**config.mk**
```make
export PLATFORM = asap7
export DESIGN_NAME = highlow_ni_monitor_flat
export DESIGN_NICKNAME = d
export VERILOG_FILES = /design/src/rtl/highlow_ni_monitor_if.sv /design/src/rtl/highlow_ni_monitor.sv /design/src/flat_wrapper.sv
export SDC_FILE = /design/constraint.sdc
export NUM_CORES = 1
export LEC_CHECK = 0
export BUFFER_PORTS_ARGS = -buffer_cell BUFx4_ASAP7_75t_R
export CORE_MARGIN = 2
export CORE_UTILIZATION = 42
export CORNER = BC
export CTS_BUF_LIST = BUFx4_ASAP7_75t_R BUFx8_ASAP7_75t_R
export DETAILED_ROUTE_END_ITERATION = 10
export MAX_ROUTING_LAYER = M5
export PLACE_DENSITY = 0.73
export SLEW_MARGIN = 5
export SYNTH_ARGS = -nofsm -noshare
export SYNTH_HDL_FRONTEND = slang
export SYNTH_SLANG_ARGS = --single-unit
```
**constraint.sdc**
```tcl
# times in ps, capacitances in fF
create_clock -name clk -period 640 [get_ports clk]
set_input_delay 128 -clock clk [delete_from_list [all_inputs] [get_ports clk]]
set_output_delay 128 -clock clk [all_outputs]
set_load 0.5 [all_outputs]
```
**src/rtl/highlow_ni_monitor_if.sv**
```systemverilog
// Monitor-side bundle: lockstep CPU observations in, FSM state and violation record out.
interface highlow_ni_monitor_if #(
    parameter int NUM_REGS = 5,
    parameter int DATA_W   = 1,
    parameter int CNT_W    = 16
);
    localparam int IDX_W = $clog2(NUM_REGS + 1);

    logic                             enable_i;
    logic                             clear_i;
    logic [NUM_REGS-1:0][DATA_W-1:0]  val1_i;
    logic [NUM_REGS-1:0]              lbl1_i;
    logic [NUM_REGS-1:0][DATA_W-1:0]  val2_i;
    logic [NUM_REGS-1:0]              lbl2_i;
    logic [DATA_W-1:0]                low1_i;
    logic [DATA_W-1:0]                low2_i;
    logic [1:0]                       state_o;
    logic                             violation_o;
    logic                             viol_kind_o;
    logic [IDX_W-1:0]                 viol_index_o;
    logic [CNT_W-1:0]                 viol_cycle_o;
    logic [CNT_W-1:0]                 cycle_cnt_o;
    logic [CNT_W-1:0]                 checks_cnt_o;

    modport master (
        output enable_i, clear_i, val1_i, lbl1_i, val2_i, lbl2_i, low1_i, low2_i,
        input  state_o, violation_o, viol_kind_o, viol_index_o, viol_cycle_o,
               cycle_cnt_o, checks_cnt_o
    );

    modport slave (
        input  enable_i, clear_i, val1_i, lbl1_i, val2_i, lbl2_i, low1_i, low2_i,
        output state_o, violation_o, viol_kind_o, viol_index_o, viol_cycle_o,
               cycle_cnt_o, checks_cnt_o
    );
endinterface

```
**src/rtl/highlow_ni_monitor.sv**
```systemverilog
// Non-interference monitor for two lockstep CPUs: checks low-labelled register pairs and
// low outputs every enabled CHECK cycle and latches the first breach in a sticky record.
module highlow_ni_monitor #(
    parameter int NUM_REGS = 5,
    parameter int DATA_W   = 1,
    parameter int WARMUP   = 1,
    parameter int CNT_W    = 16
) (
    input  logic                 clk,
    input  logic                 reset_n,
    highlow_ni_monitor_if.slave  mon
);
    localparam int IDX_W  = $clog2(NUM_REGS + 1);
    localparam int WARM_W = (WARMUP > 1) ? $clog2(WARMUP + 1) : 1;
    localparam logic [WARM_W-1:0] WARM_LAST = WARM_W'((WARMUP > 0) ? WARMUP - 1 : 0);

    typedef enum logic [1:0] {IDLE = 2'd0, WARM = 2'd1, CHECK = 2'd2, FAIL = 2'd3} state_t;
    localparam state_t START = (WARMUP == 0) ? CHECK : WARM;

    state_t            state;
    logic [WARM_W-1:0] warm_cnt;
    logic              violation;
    logic              viol_kind;
    logic [IDX_W-1:0]  viol_index;
    logic [CNT_W-1:0]  viol_cycle;
    logic [CNT_W-1:0]  cycle_cnt;
    logic [CNT_W-1:0]  checks_cnt;

    logic [NUM_REGS-1:0] reg_breach;
    logic                out_breach;
    logic                breach;
    logic [IDX_W-1:0]    first_idx;
    logic [IDX_W-1:0]    idx_sel;

    // A pair only matters when at least one copy is low; then value and label must agree.
    for (genvar k = 0; k < NUM_REGS; k++) begin : g_pair
        assign reg_breach[k] = (!mon.lbl1_i[k] || !mon.lbl2_i[k]) &&
                               ((mon.val1_i[k] != mon.val2_i[k]) ||
                                (mon.lbl1_i[k] != mon.lbl2_i[k]));
    end

    assign out_breach = (mon.low1_i != mon.low2_i);
    assign breach     = out_breach || (|reg_breach);

    always_comb begin
        first_idx = IDX_W'(NUM_REGS);
        for (int k = NUM_REGS - 1; k >= 0; k--)
            if (reg_breach[k]) first_idx = IDX_W'(k);
    end

    assign idx_sel = out_breach ? IDX_W'(NUM_REGS) : first_idx;

    always_ff @(posedge clk or negedge reset_n) begin
        if (!reset_n) begin
            state      <= IDLE;
            warm_cnt   <= '0;
            violation  <= 1'b0;
            viol_kind  <= 1'b0;
            viol_index <= '0;
            viol_cycle <= '0;
            cycle_cnt  <= '0;
            checks_cnt <= '0;
        end else if (mon.clear_i) begin
            state      <= START;
            warm_cnt   <= '0;
            violation  <= 1'b0;
            viol_kind  <= 1'b0;
            viol_index <= '0;
            viol_cycle <= '0;
            cycle_cnt  <= '0;
            checks_cnt <= '0;
        end else if (mon.enable_i) begin
            if (cycle_cnt != '1) cycle_cnt <= cycle_cnt + 1'b1;
            case (state)
                IDLE: begin
                    state    <= START;
                    warm_cnt <= '0;
                end
                WARM: begin
                    if (warm_cnt == WARM_LAST) state <= CHECK;
                    else warm_cnt <= warm_cnt + 1'b1;
                end
                CHECK: begin
                    if (checks_cnt != '1) checks_cnt <= checks_cnt + 1'b1;
                    if (breach) begin
                        state      <= FAIL;
                        violation  <= 1'b1;
                        viol_kind  <= out_breach;
                        viol_index <= idx_sel;
                        viol_cycle <= cycle_cnt;
                    end
                end
                default: ;
            endcase
        end
    end

    assign mon.state_o      = state;
    assign mon.violation_o  = violation;
    assign mon.viol_kind_o  = viol_kind;
    assign mon.viol_index_o = viol_index;
    assign mon.viol_cycle_o = viol_cycle;
    assign mon.cycle_cnt_o  = cycle_cnt;
    assign mon.checks_cnt_o = checks_cnt;
endmodule
```
**src/flat_wrapper.sv**
```systemverilog
// flat-port wrapper written by rule: the top's interface ports become plain ports
module highlow_ni_monitor_flat 
#(
    parameter int NUM_REGS = 5,
    parameter int DATA_W   = 1,
    parameter int WARMUP   = 1,
    parameter int CNT_W    = 16
)
  (clk, reset_n, mon_enable_i, mon_clear_i, mon_val1_i, mon_lbl1_i, mon_val2_i, mon_lbl2_i, mon_low1_i, mon_low2_i, mon_state_o, mon_violation_o, mon_viol_kind_o, mon_viol_index_o, mon_viol_cycle_o, mon_cycle_cnt_o, mon_checks_cnt_o);
  highlow_ni_monitor_if #(.NUM_REGS(NUM_REGS), .DATA_W(DATA_W), .CNT_W(CNT_W)) mon_i ();
  input  logic clk;
  input  logic reset_n;
  input wire logic [$bits(mon_i.enable_i)-1:0] mon_enable_i;
  input wire logic [$bits(mon_i.clear_i)-1:0] mon_clear_i;
  input wire logic [$bits(mon_i.val1_i)-1:0] mon_val1_i;
  input wire logic [$bits(mon_i.lbl1_i)-1:0] mon_lbl1_i;
  input wire logic [$bits(mon_i.val2_i)-1:0] mon_val2_i;
  input wire logic [$bits(mon_i.lbl2_i)-1:0] mon_lbl2_i;
  input wire logic [$bits(mon_i.low1_i)-1:0] mon_low1_i;
  input wire logic [$bits(mon_i.low2_i)-1:0] mon_low2_i;
  output wire logic [$bits(mon_i.state_o)-1:0] mon_state_o;
  output wire logic [$bits(mon_i.violation_o)-1:0] mon_violation_o;
  output wire logic [$bits(mon_i.viol_kind_o)-1:0] mon_viol_kind_o;
  output wire logic [$bits(mon_i.viol_index_o)-1:0] mon_viol_index_o;
  output wire logic [$bits(mon_i.viol_cycle_o)-1:0] mon_viol_cycle_o;
  output wire logic [$bits(mon_i.cycle_cnt_o)-1:0] mon_cycle_cnt_o;
  output wire logic [$bits(mon_i.checks_cnt_o)-1:0] mon_checks_cnt_o;
  assign mon_i.enable_i = mon_enable_i;
  assign mon_i.clear_i = mon_clear_i;
  assign mon_i.val1_i = mon_val1_i;
  assign mon_i.lbl1_i = mon_lbl1_i;
  assign mon_i.val2_i = mon_val2_i;
  assign mon_i.lbl2_i = mon_lbl2_i;
  assign mon_i.low1_i = mon_low1_i;
  assign mon_i.low2_i = mon_low2_i;
  assign mon_state_o = mon_i.state_o;
  assign mon_violation_o = mon_i.violation_o;
  assign mon_viol_kind_o = mon_i.viol_kind_o;
  assign mon_viol_index_o = mon_i.viol_index_o;
  assign mon_viol_cycle_o = mon_i.viol_cycle_o;
  assign mon_cycle_cnt_o = mon_i.cycle_cnt_o;
  assign mon_checks_cnt_o = mon_i.checks_cnt_o;
  highlow_ni_monitor #(.NUM_REGS(NUM_REGS), .DATA_W(DATA_W), .WARMUP(WARMUP), .CNT_W(CNT_W)) u_core (.clk(clk), .reset_n(reset_n), .mon(mon_i));
endmodule
```
==> impl_metrics.env, run 1 <==
export IMPL_cts_sinks=55
export IMPL_setup_viol=0
export IMPL_rsz0062_at_grt="no"
export IMPL_cts_resized=0
export IMPL_syn_area_per_cell_um2=0.139
export IMPL_dieWidth_um=14.5
export IMPL_drtIter0Drc=142
export IMPL_fmax_mhz=3020
export IMPL_final_nets=485
export IMPL_r2r_end="u_core.mon.checks_cnt_o[8]"
export IMPL_synth_warnings=1
export IMPL_min_delay_start="u_core.mon.violation_o"
export IMPL_status="complete, no violations"
export IMPL_hold_depth=1
export IMPL_grt_overflow=0
export IMPL_critPathKind="input port to flip-flop"
export IMPL_core_um2=107
export IMPL_synth_ff_type="DFFASRHQNx1"
export IMPL_required_ps=669
export IMPL_synth_seq_cells=55
export IMPL_timing_rr_start="u_core.mon.checks_cnt_o[0]"
export IMPL_maxSlewHeadroom_pct=53.4
export IMPL_rows=38
export IMPL_final_hold_viol_count=0
export IMPL_async_flop_share_pct=100
export IMPL_wirelength_um=1080
export IMPL_end_kind="flip-flop"
export IMPL_worstPathMaxFanout=28
export IMPL_cts_tree="done"
export IMPL_hpwl_um=865
export IMPL_numCtsBuffers=5
export IMPL_vias_per_cell=6.80
export IMPL_grt_use_total_pct=8.11
export IMPL_syn_inst=333
export IMPL_pin_count=81
export IMPL_die_h_um=14.5
export IMPL_grt_max_degree=56
export IMPL_wl_per_cell_um=2.02
export IMPL_drv_slew=0
export IMPL_worstHoldEndpoint="u_core.mon.violation_o"
export IMPL_place_gp_congestion=0.636
export IMPL_drive_gt1_share_pct=29.9
export IMPL_syn_area_um2=46.2
export IMPL_dieArea_um2=210
export IMPL_dp_cells=528
export IMPL_ir_drop_mv=1.20
export IMPL_yosys_area_top_type_share_pct=45.2
export IMPL_grt_pass1_wl_um=1740
export IMPL_synthToLayoutAreaGrowth_pct=26.1
export IMPL_initial_core_util_pct=43.2
export IMPL_root_buffer="BUFx4"
export IMPL_r2r_setup_slack_ps=404
export IMPL_min_period_over_period_pct=51.8
export IMPL_synth_top_area_cell="DFFASRHQNx1"
export IMPL_min_period_ps=332
export IMPL_clockBufferDepth=2
export IMPL_finClkSkew_ps=2.87
export IMPL_max_cap_violations=0
export IMPL_num_antenna_cells=0
export IMPL_grt_pass1_vias=3455
export IMPL_holdBufCountCts=0
export IMPL_cellLeakagePower_nw=29.1
export IMPL_ant_nets=0
export IMPL_postCtsSetupBuffers=0
export IMPL_netlist_top_cells_area="DFFASRHQNx1, AO21x1, AO32x1"
export IMPL_powerDensity_mw_per_mm2=3060
export IMPL_fin_tns_setup_ps=0
export IMPL_yosysSeqAreaShare_pct=45.2
export IMPL_cp_arrival_ps=361
export IMPL_clkSlewWorstSetupHoldPaths_ps=20
export IMPL_htreeDepth=2
export IMPL_rr_worst_depth=5
export IMPL_dr_pass1_iters=4
export IMPL_port_buffer_count=80
export IMPL_layoutNonFillerInstCount=534
export IMPL_tightest_slew_ps=149
export IMPL_crit_path_start_kind="input port"
export IMPL_hold_class="flip-flop to flip-flop"
export IMPL_n_fill_cell=574
export IMPL_vias=3631
export IMPL_clk_latency_ps=43
export IMPL_drc=0
export IMPL_synth_cell_type_count=38
-- registers in the layout (all words and copies together), names as in the netlist --
register                 flops
u_core.mon.cycle_cnt_o      16
u_core.mon.viol_cycle_o     16
u_core.mon.viol_kind_o       1
u_core.mon.viol_index_o      3
u_core.mon.violation_o       1
u_core.mon.checks_cnt_o     16
u_core.mon.state_o           2
-- placed cells by master, fill, tap and decap left out, drive strengths merged --
master	n
AND2	12
AND3	12
AND4	10
AND5	2
AO21	39
AO211	1
AO22	1
AO221	3
AO31	1
AO32	25
AOI21	6
AOI221	1
BUF	86
DFFASRHQN	55
INV	61
NAND2	8
NOR2	14
NOR3	2
OA21	7
OA211	2
OA31	3
OAI21	10
OAI22	1
OR2	8
OR3	13
OR4	9
OR5	4
TIEHI	55
XNOR2	6
XOR2	1
-- through the flow --
step           hold WS, ps  power (mW)  setup WS, ps  cell area [µm²]  util, %
2_1_floorplan         36.9       0.108           348             48.5        -
3_3_place_gp          38.3       0.121           270             57.6     53.9
3_5_place_dp          39.0       0.121           268             57.6     53.9
4_1_cts               39.0       0.179           313             58.2     54.5
5_1_grt               40.2       0.185           300             58.2     54.5
6_report              38.9       0.178           308             58.2     54.5
-- logic make-up after synthesis --
family          after synthesis  synth area share, %
compound gates              100                 24.3
simple gates                 94                 19.4
buf+inv                      76                 8.56
flops                        55                 45.2
xor+xnor                      7                 2.43
other cells                   1               0.0947
-- worst max-delay path: stages --
cell,delay [ps]
BUFx4,24
INVx1,70
AND4x1,51
AO21x1,46
AO32x1,30
-- where the power goes --
part	total [mW]	leakage [nW]	switching [mW]	internal [mW]
Clock	0.0597	0.457	0.0371	0.0227
Combinational	0.0408	23.1	0.0216	0.0192
Sequential	0.0779	5.55	0.00246	0.0754
-- metal layers --
layer | wire, µm | global-route usage (%) | part of all wire, % | vias to the layer above
M6 | 0 | - | 0 | 0
M1 | - | - | - | 1366
M7 | 0 | - | 0 | -
M4 | 142 | 3.32 | 13 | 41
M5 | 31 | 1.17 | 2.9 | 0
M3 | 533 | 12.7 | 49 | 240
M2 | 372 | 13.1 | 34 | 1984
-- synth_stat cells (2+ instances only) --
cell,count
NOR3x1,2
BUFx3,3
OR4x1,8
AND2x2,12
AND3x1,12
BUFx6f,2
AND4x2,2
AND4x1,8
AO21x2,4
AO32x1,25
OA21x2,7
OR2x2,7
NAND2x1,8
OAI21x1,10
AND5x1,2
AO221x1,3
OA211x2,2
NOR2x1,14
BUFx2,10
OR3x1,10
AO21x1,35
DFFASRHQNx1,55
OA31x2,3
AOI21x1,6
OR5x1,4
XNOR2x2,6
OR3x2,2
INVx1,61
-- worst max path at each step --
stage | start | to | depth (start not counted)
5_1_grt | mon_clear_i | u_core.mon.viol_cycle_o[7] | 5
3_3_place_gp | mon_clear_i | u_core.mon.viol_cycle_o[4] | 5
6_report | mon_clear_i | u_core.mon.viol_cycle_o[11] | 5
4_1_cts | mon_clear_i | u_core.mon.viol_cycle_o[5] | 5
2_1_floorplan | mon_clear_i | u_core.mon.viol_cycle_o[10] | 6
3_5_place_dp | mon_clear_i | u_core.mon.viol_cycle_o[5] | 5
-- area by class of cell --
type / count / area (µm²) / share of cell area, %
Multi-Input combinational cell: 201 / 21.3 / 36.6
Sequential cell: 55 / 20.8 / 35.8
Timing Repair Buffer: 80 / 8.16 / 14.0
Inverter: 61 / 2.67 / 4.58
Tie cell: 55 / 2.41 / 4.13
Tap cell: 76 / 2.22 / 3.80
Clock buffer: 6 / 0.612 / 1.05
Power figures use the tool's default switching activity.
==> run 2, diff against run 1 <==
- PLACE_DENSITY: 0.73 -> 0.75
- clock period: 640 -> 296 ps (I/O delays scaled with it)
==> impl_metrics.env, run 2 (synthesized netlist as in run 1, its figures left out) <==
export IMPL_cts_tree="done"
export IMPL_num_antenna_cells=0
export IMPL_end_kind="flip-flop"
export IMPL_rows=38
export IMPL_hpwl_um=854
export IMPL_rsz0062_at_grt="no"
export IMPL_root_buffer="BUFx4"
export IMPL_hold_class="input port to asynchronous set/reset pin"
export IMPL_max_cap_violations=0
export IMPL_htreeDepth=2
export IMPL_initial_core_util_pct=43.2
export IMPL_powerDensity_mw_per_mm2=6850
export IMPL_drtIter0Drc=136
export IMPL_grt_pass1_vias=3459
export IMPL_dieArea_um2=210
export IMPL_grt_pass1_wl_um=1730
export IMPL_wl_per_cell_um=2.03
export IMPL_fmax_mhz=4260
export IMPL_fin_hold_ws_ps=27.3
export IMPL_core_um2=107
export IMPL_numCtsBuffers=5
export IMPL_worstPathMaxFanout=14
export IMPL_crit_path_start_kind="flip-flop"
export IMPL_dieWidth_um=14.5
export IMPL_clkSlewWorstSetupHoldPaths_ps=23
export IMPL_rr_worst_depth=5
export IMPL_final_hold_viol_count=0
export IMPL_final_nets=487
export IMPL_place_ws_ps=38.3
export IMPL_maxSlewHeadroom_pct=65.8
export IMPL_clk_latency_ps=46
export IMPL_tightest_slew_ps=109
export IMPL_grt_overflow=0
export IMPL_cp_arrival_ps=267
export IMPL_cts_sinks=55
export IMPL_setup_viol=0
export IMPL_wirelength_um=1090
export IMPL_clockBufferDepth=2
export IMPL_finClkSkew_ps=4.01
export IMPL_ir_drop_mv=2.98
export IMPL_most_common_layout_cells="BUFx4, INVx1, DFFASRHQNx1, TIEHIx1, AO21x1"
export IMPL_route_m4_wl_um=160
export IMPL_port_buffer_count=80
export IMPL_route_m3_wl_um=525
export IMPL_required_ps=328
export IMPL_synthToLayoutAreaGrowth_pct=26.8
export IMPL_wirelength_m2_um=370
export IMPL_setup_ws_ps=61.1
export IMPL_postCtsSetupBuffers=0
export IMPL_drv_slew=0
export IMPL_ant_nets=0
export IMPL_grt_use_total_pct=8.15
export IMPL_die_h_um=14.5
export IMPL_vias_per_cell=6.88
export IMPL_fin_tns_setup_ps=0
export IMPL_final_common_cell="BUFx4"
export IMPL_vias=3700
export IMPL_dr_pass1_iters=4
export IMPL_grt_max_degree=56
export IMPL_place_gp_congestion=0.645
export IMPL_drc=0
export IMPL_holdBufCountCts=0
export IMPL_critPathKind="flip-flop to flip-flop"
export IMPL_min_period_ps=235
export IMPL_drive_gt1_share_pct=30.5
export IMPL_cellLeakagePower_nw=29.4
export IMPL_cts_resized=0
export IMPL_min_period_over_period_pct=79.3
export IMPL_status="complete, no violations"
export IMPL_pin_count=81
==> run 2: worst max-delay path: stages, from the launching register on <==
cell and delay [ps]:
DFFASRHQNx1 58, OR5x1 56, OR3x2 39, OA31x2 36
AO21x1 26, OAI21x1 6
==> run 2: metal layers <==
metal	part of all wire [%]	track usage, %	vias up
M1	-	-	1372
M6	0	-	0
M7	0	-	-
M3	48	12.2	254
M2	34	13.0	2035
M4	15	3.98	39
M5	3.4	1.45	0
==> run 2: worst paths after layout <==
kind,startpoint,endpoint,slack [ps]
worst max-delay path,u_core.mon.checks_cnt_o[0],u_core.mon.checks_cnt_o[12],61
worst min-delay path,reset_n,u_core.mon.checks_cnt_o[5],27
worst max register to register,u_core.mon.checks_cnt_o[0],u_core.mon.checks_cnt_o[12],61
worst min register to register,u_core.mon.violation_o,u_core.mon.violation_o,39
max in group asynchronous,reset_n,u_core.mon.viol_cycle_o[8],238
min in group clk,u_core.mon.violation_o,u_core.mon.violation_o,39
==> run 2: where the power goes <==
part | switching, mW | internal, mW | total [mW]
sequential | 0.00552 | 0.163 | 0.168
combinational | 0.0468 | 0.0420 | 0.0888
clock | 0.0913 | 0.0527 | 0.144
==> run 2: through the flow <==
step           util (%)  instance area (µm²)  cells  power, mW
4_1_cts            54.8                 58.6    538      0.402
3_5_place_dp       54.1                 57.8    530      0.263
2_1_floorplan         -                 48.5    387      0.232
3_3_place_gp       54.1                 57.8    530      0.262
5_1_grt            54.8                 58.6    538      0.415
6_report           54.8                 58.6    538      0.401
==> run 2: cell type report <==
| class | instances | area (µm²) |
|---|---|---|
| tie cells | 55 | 2.41 |
| clock inverters | 2 | 0.146 |
| well taps | 76 | 2.22 |
| fillers | 592 | 48.4 |
| flip-flops and latches | 55 | 20.8 |
| repair buffers | 82 | 8.34 |
| inverters | 61 | 2.67 |
| multi-input cells | 201 | 21.3 |
| clock buffers | 6 | 0.612 |
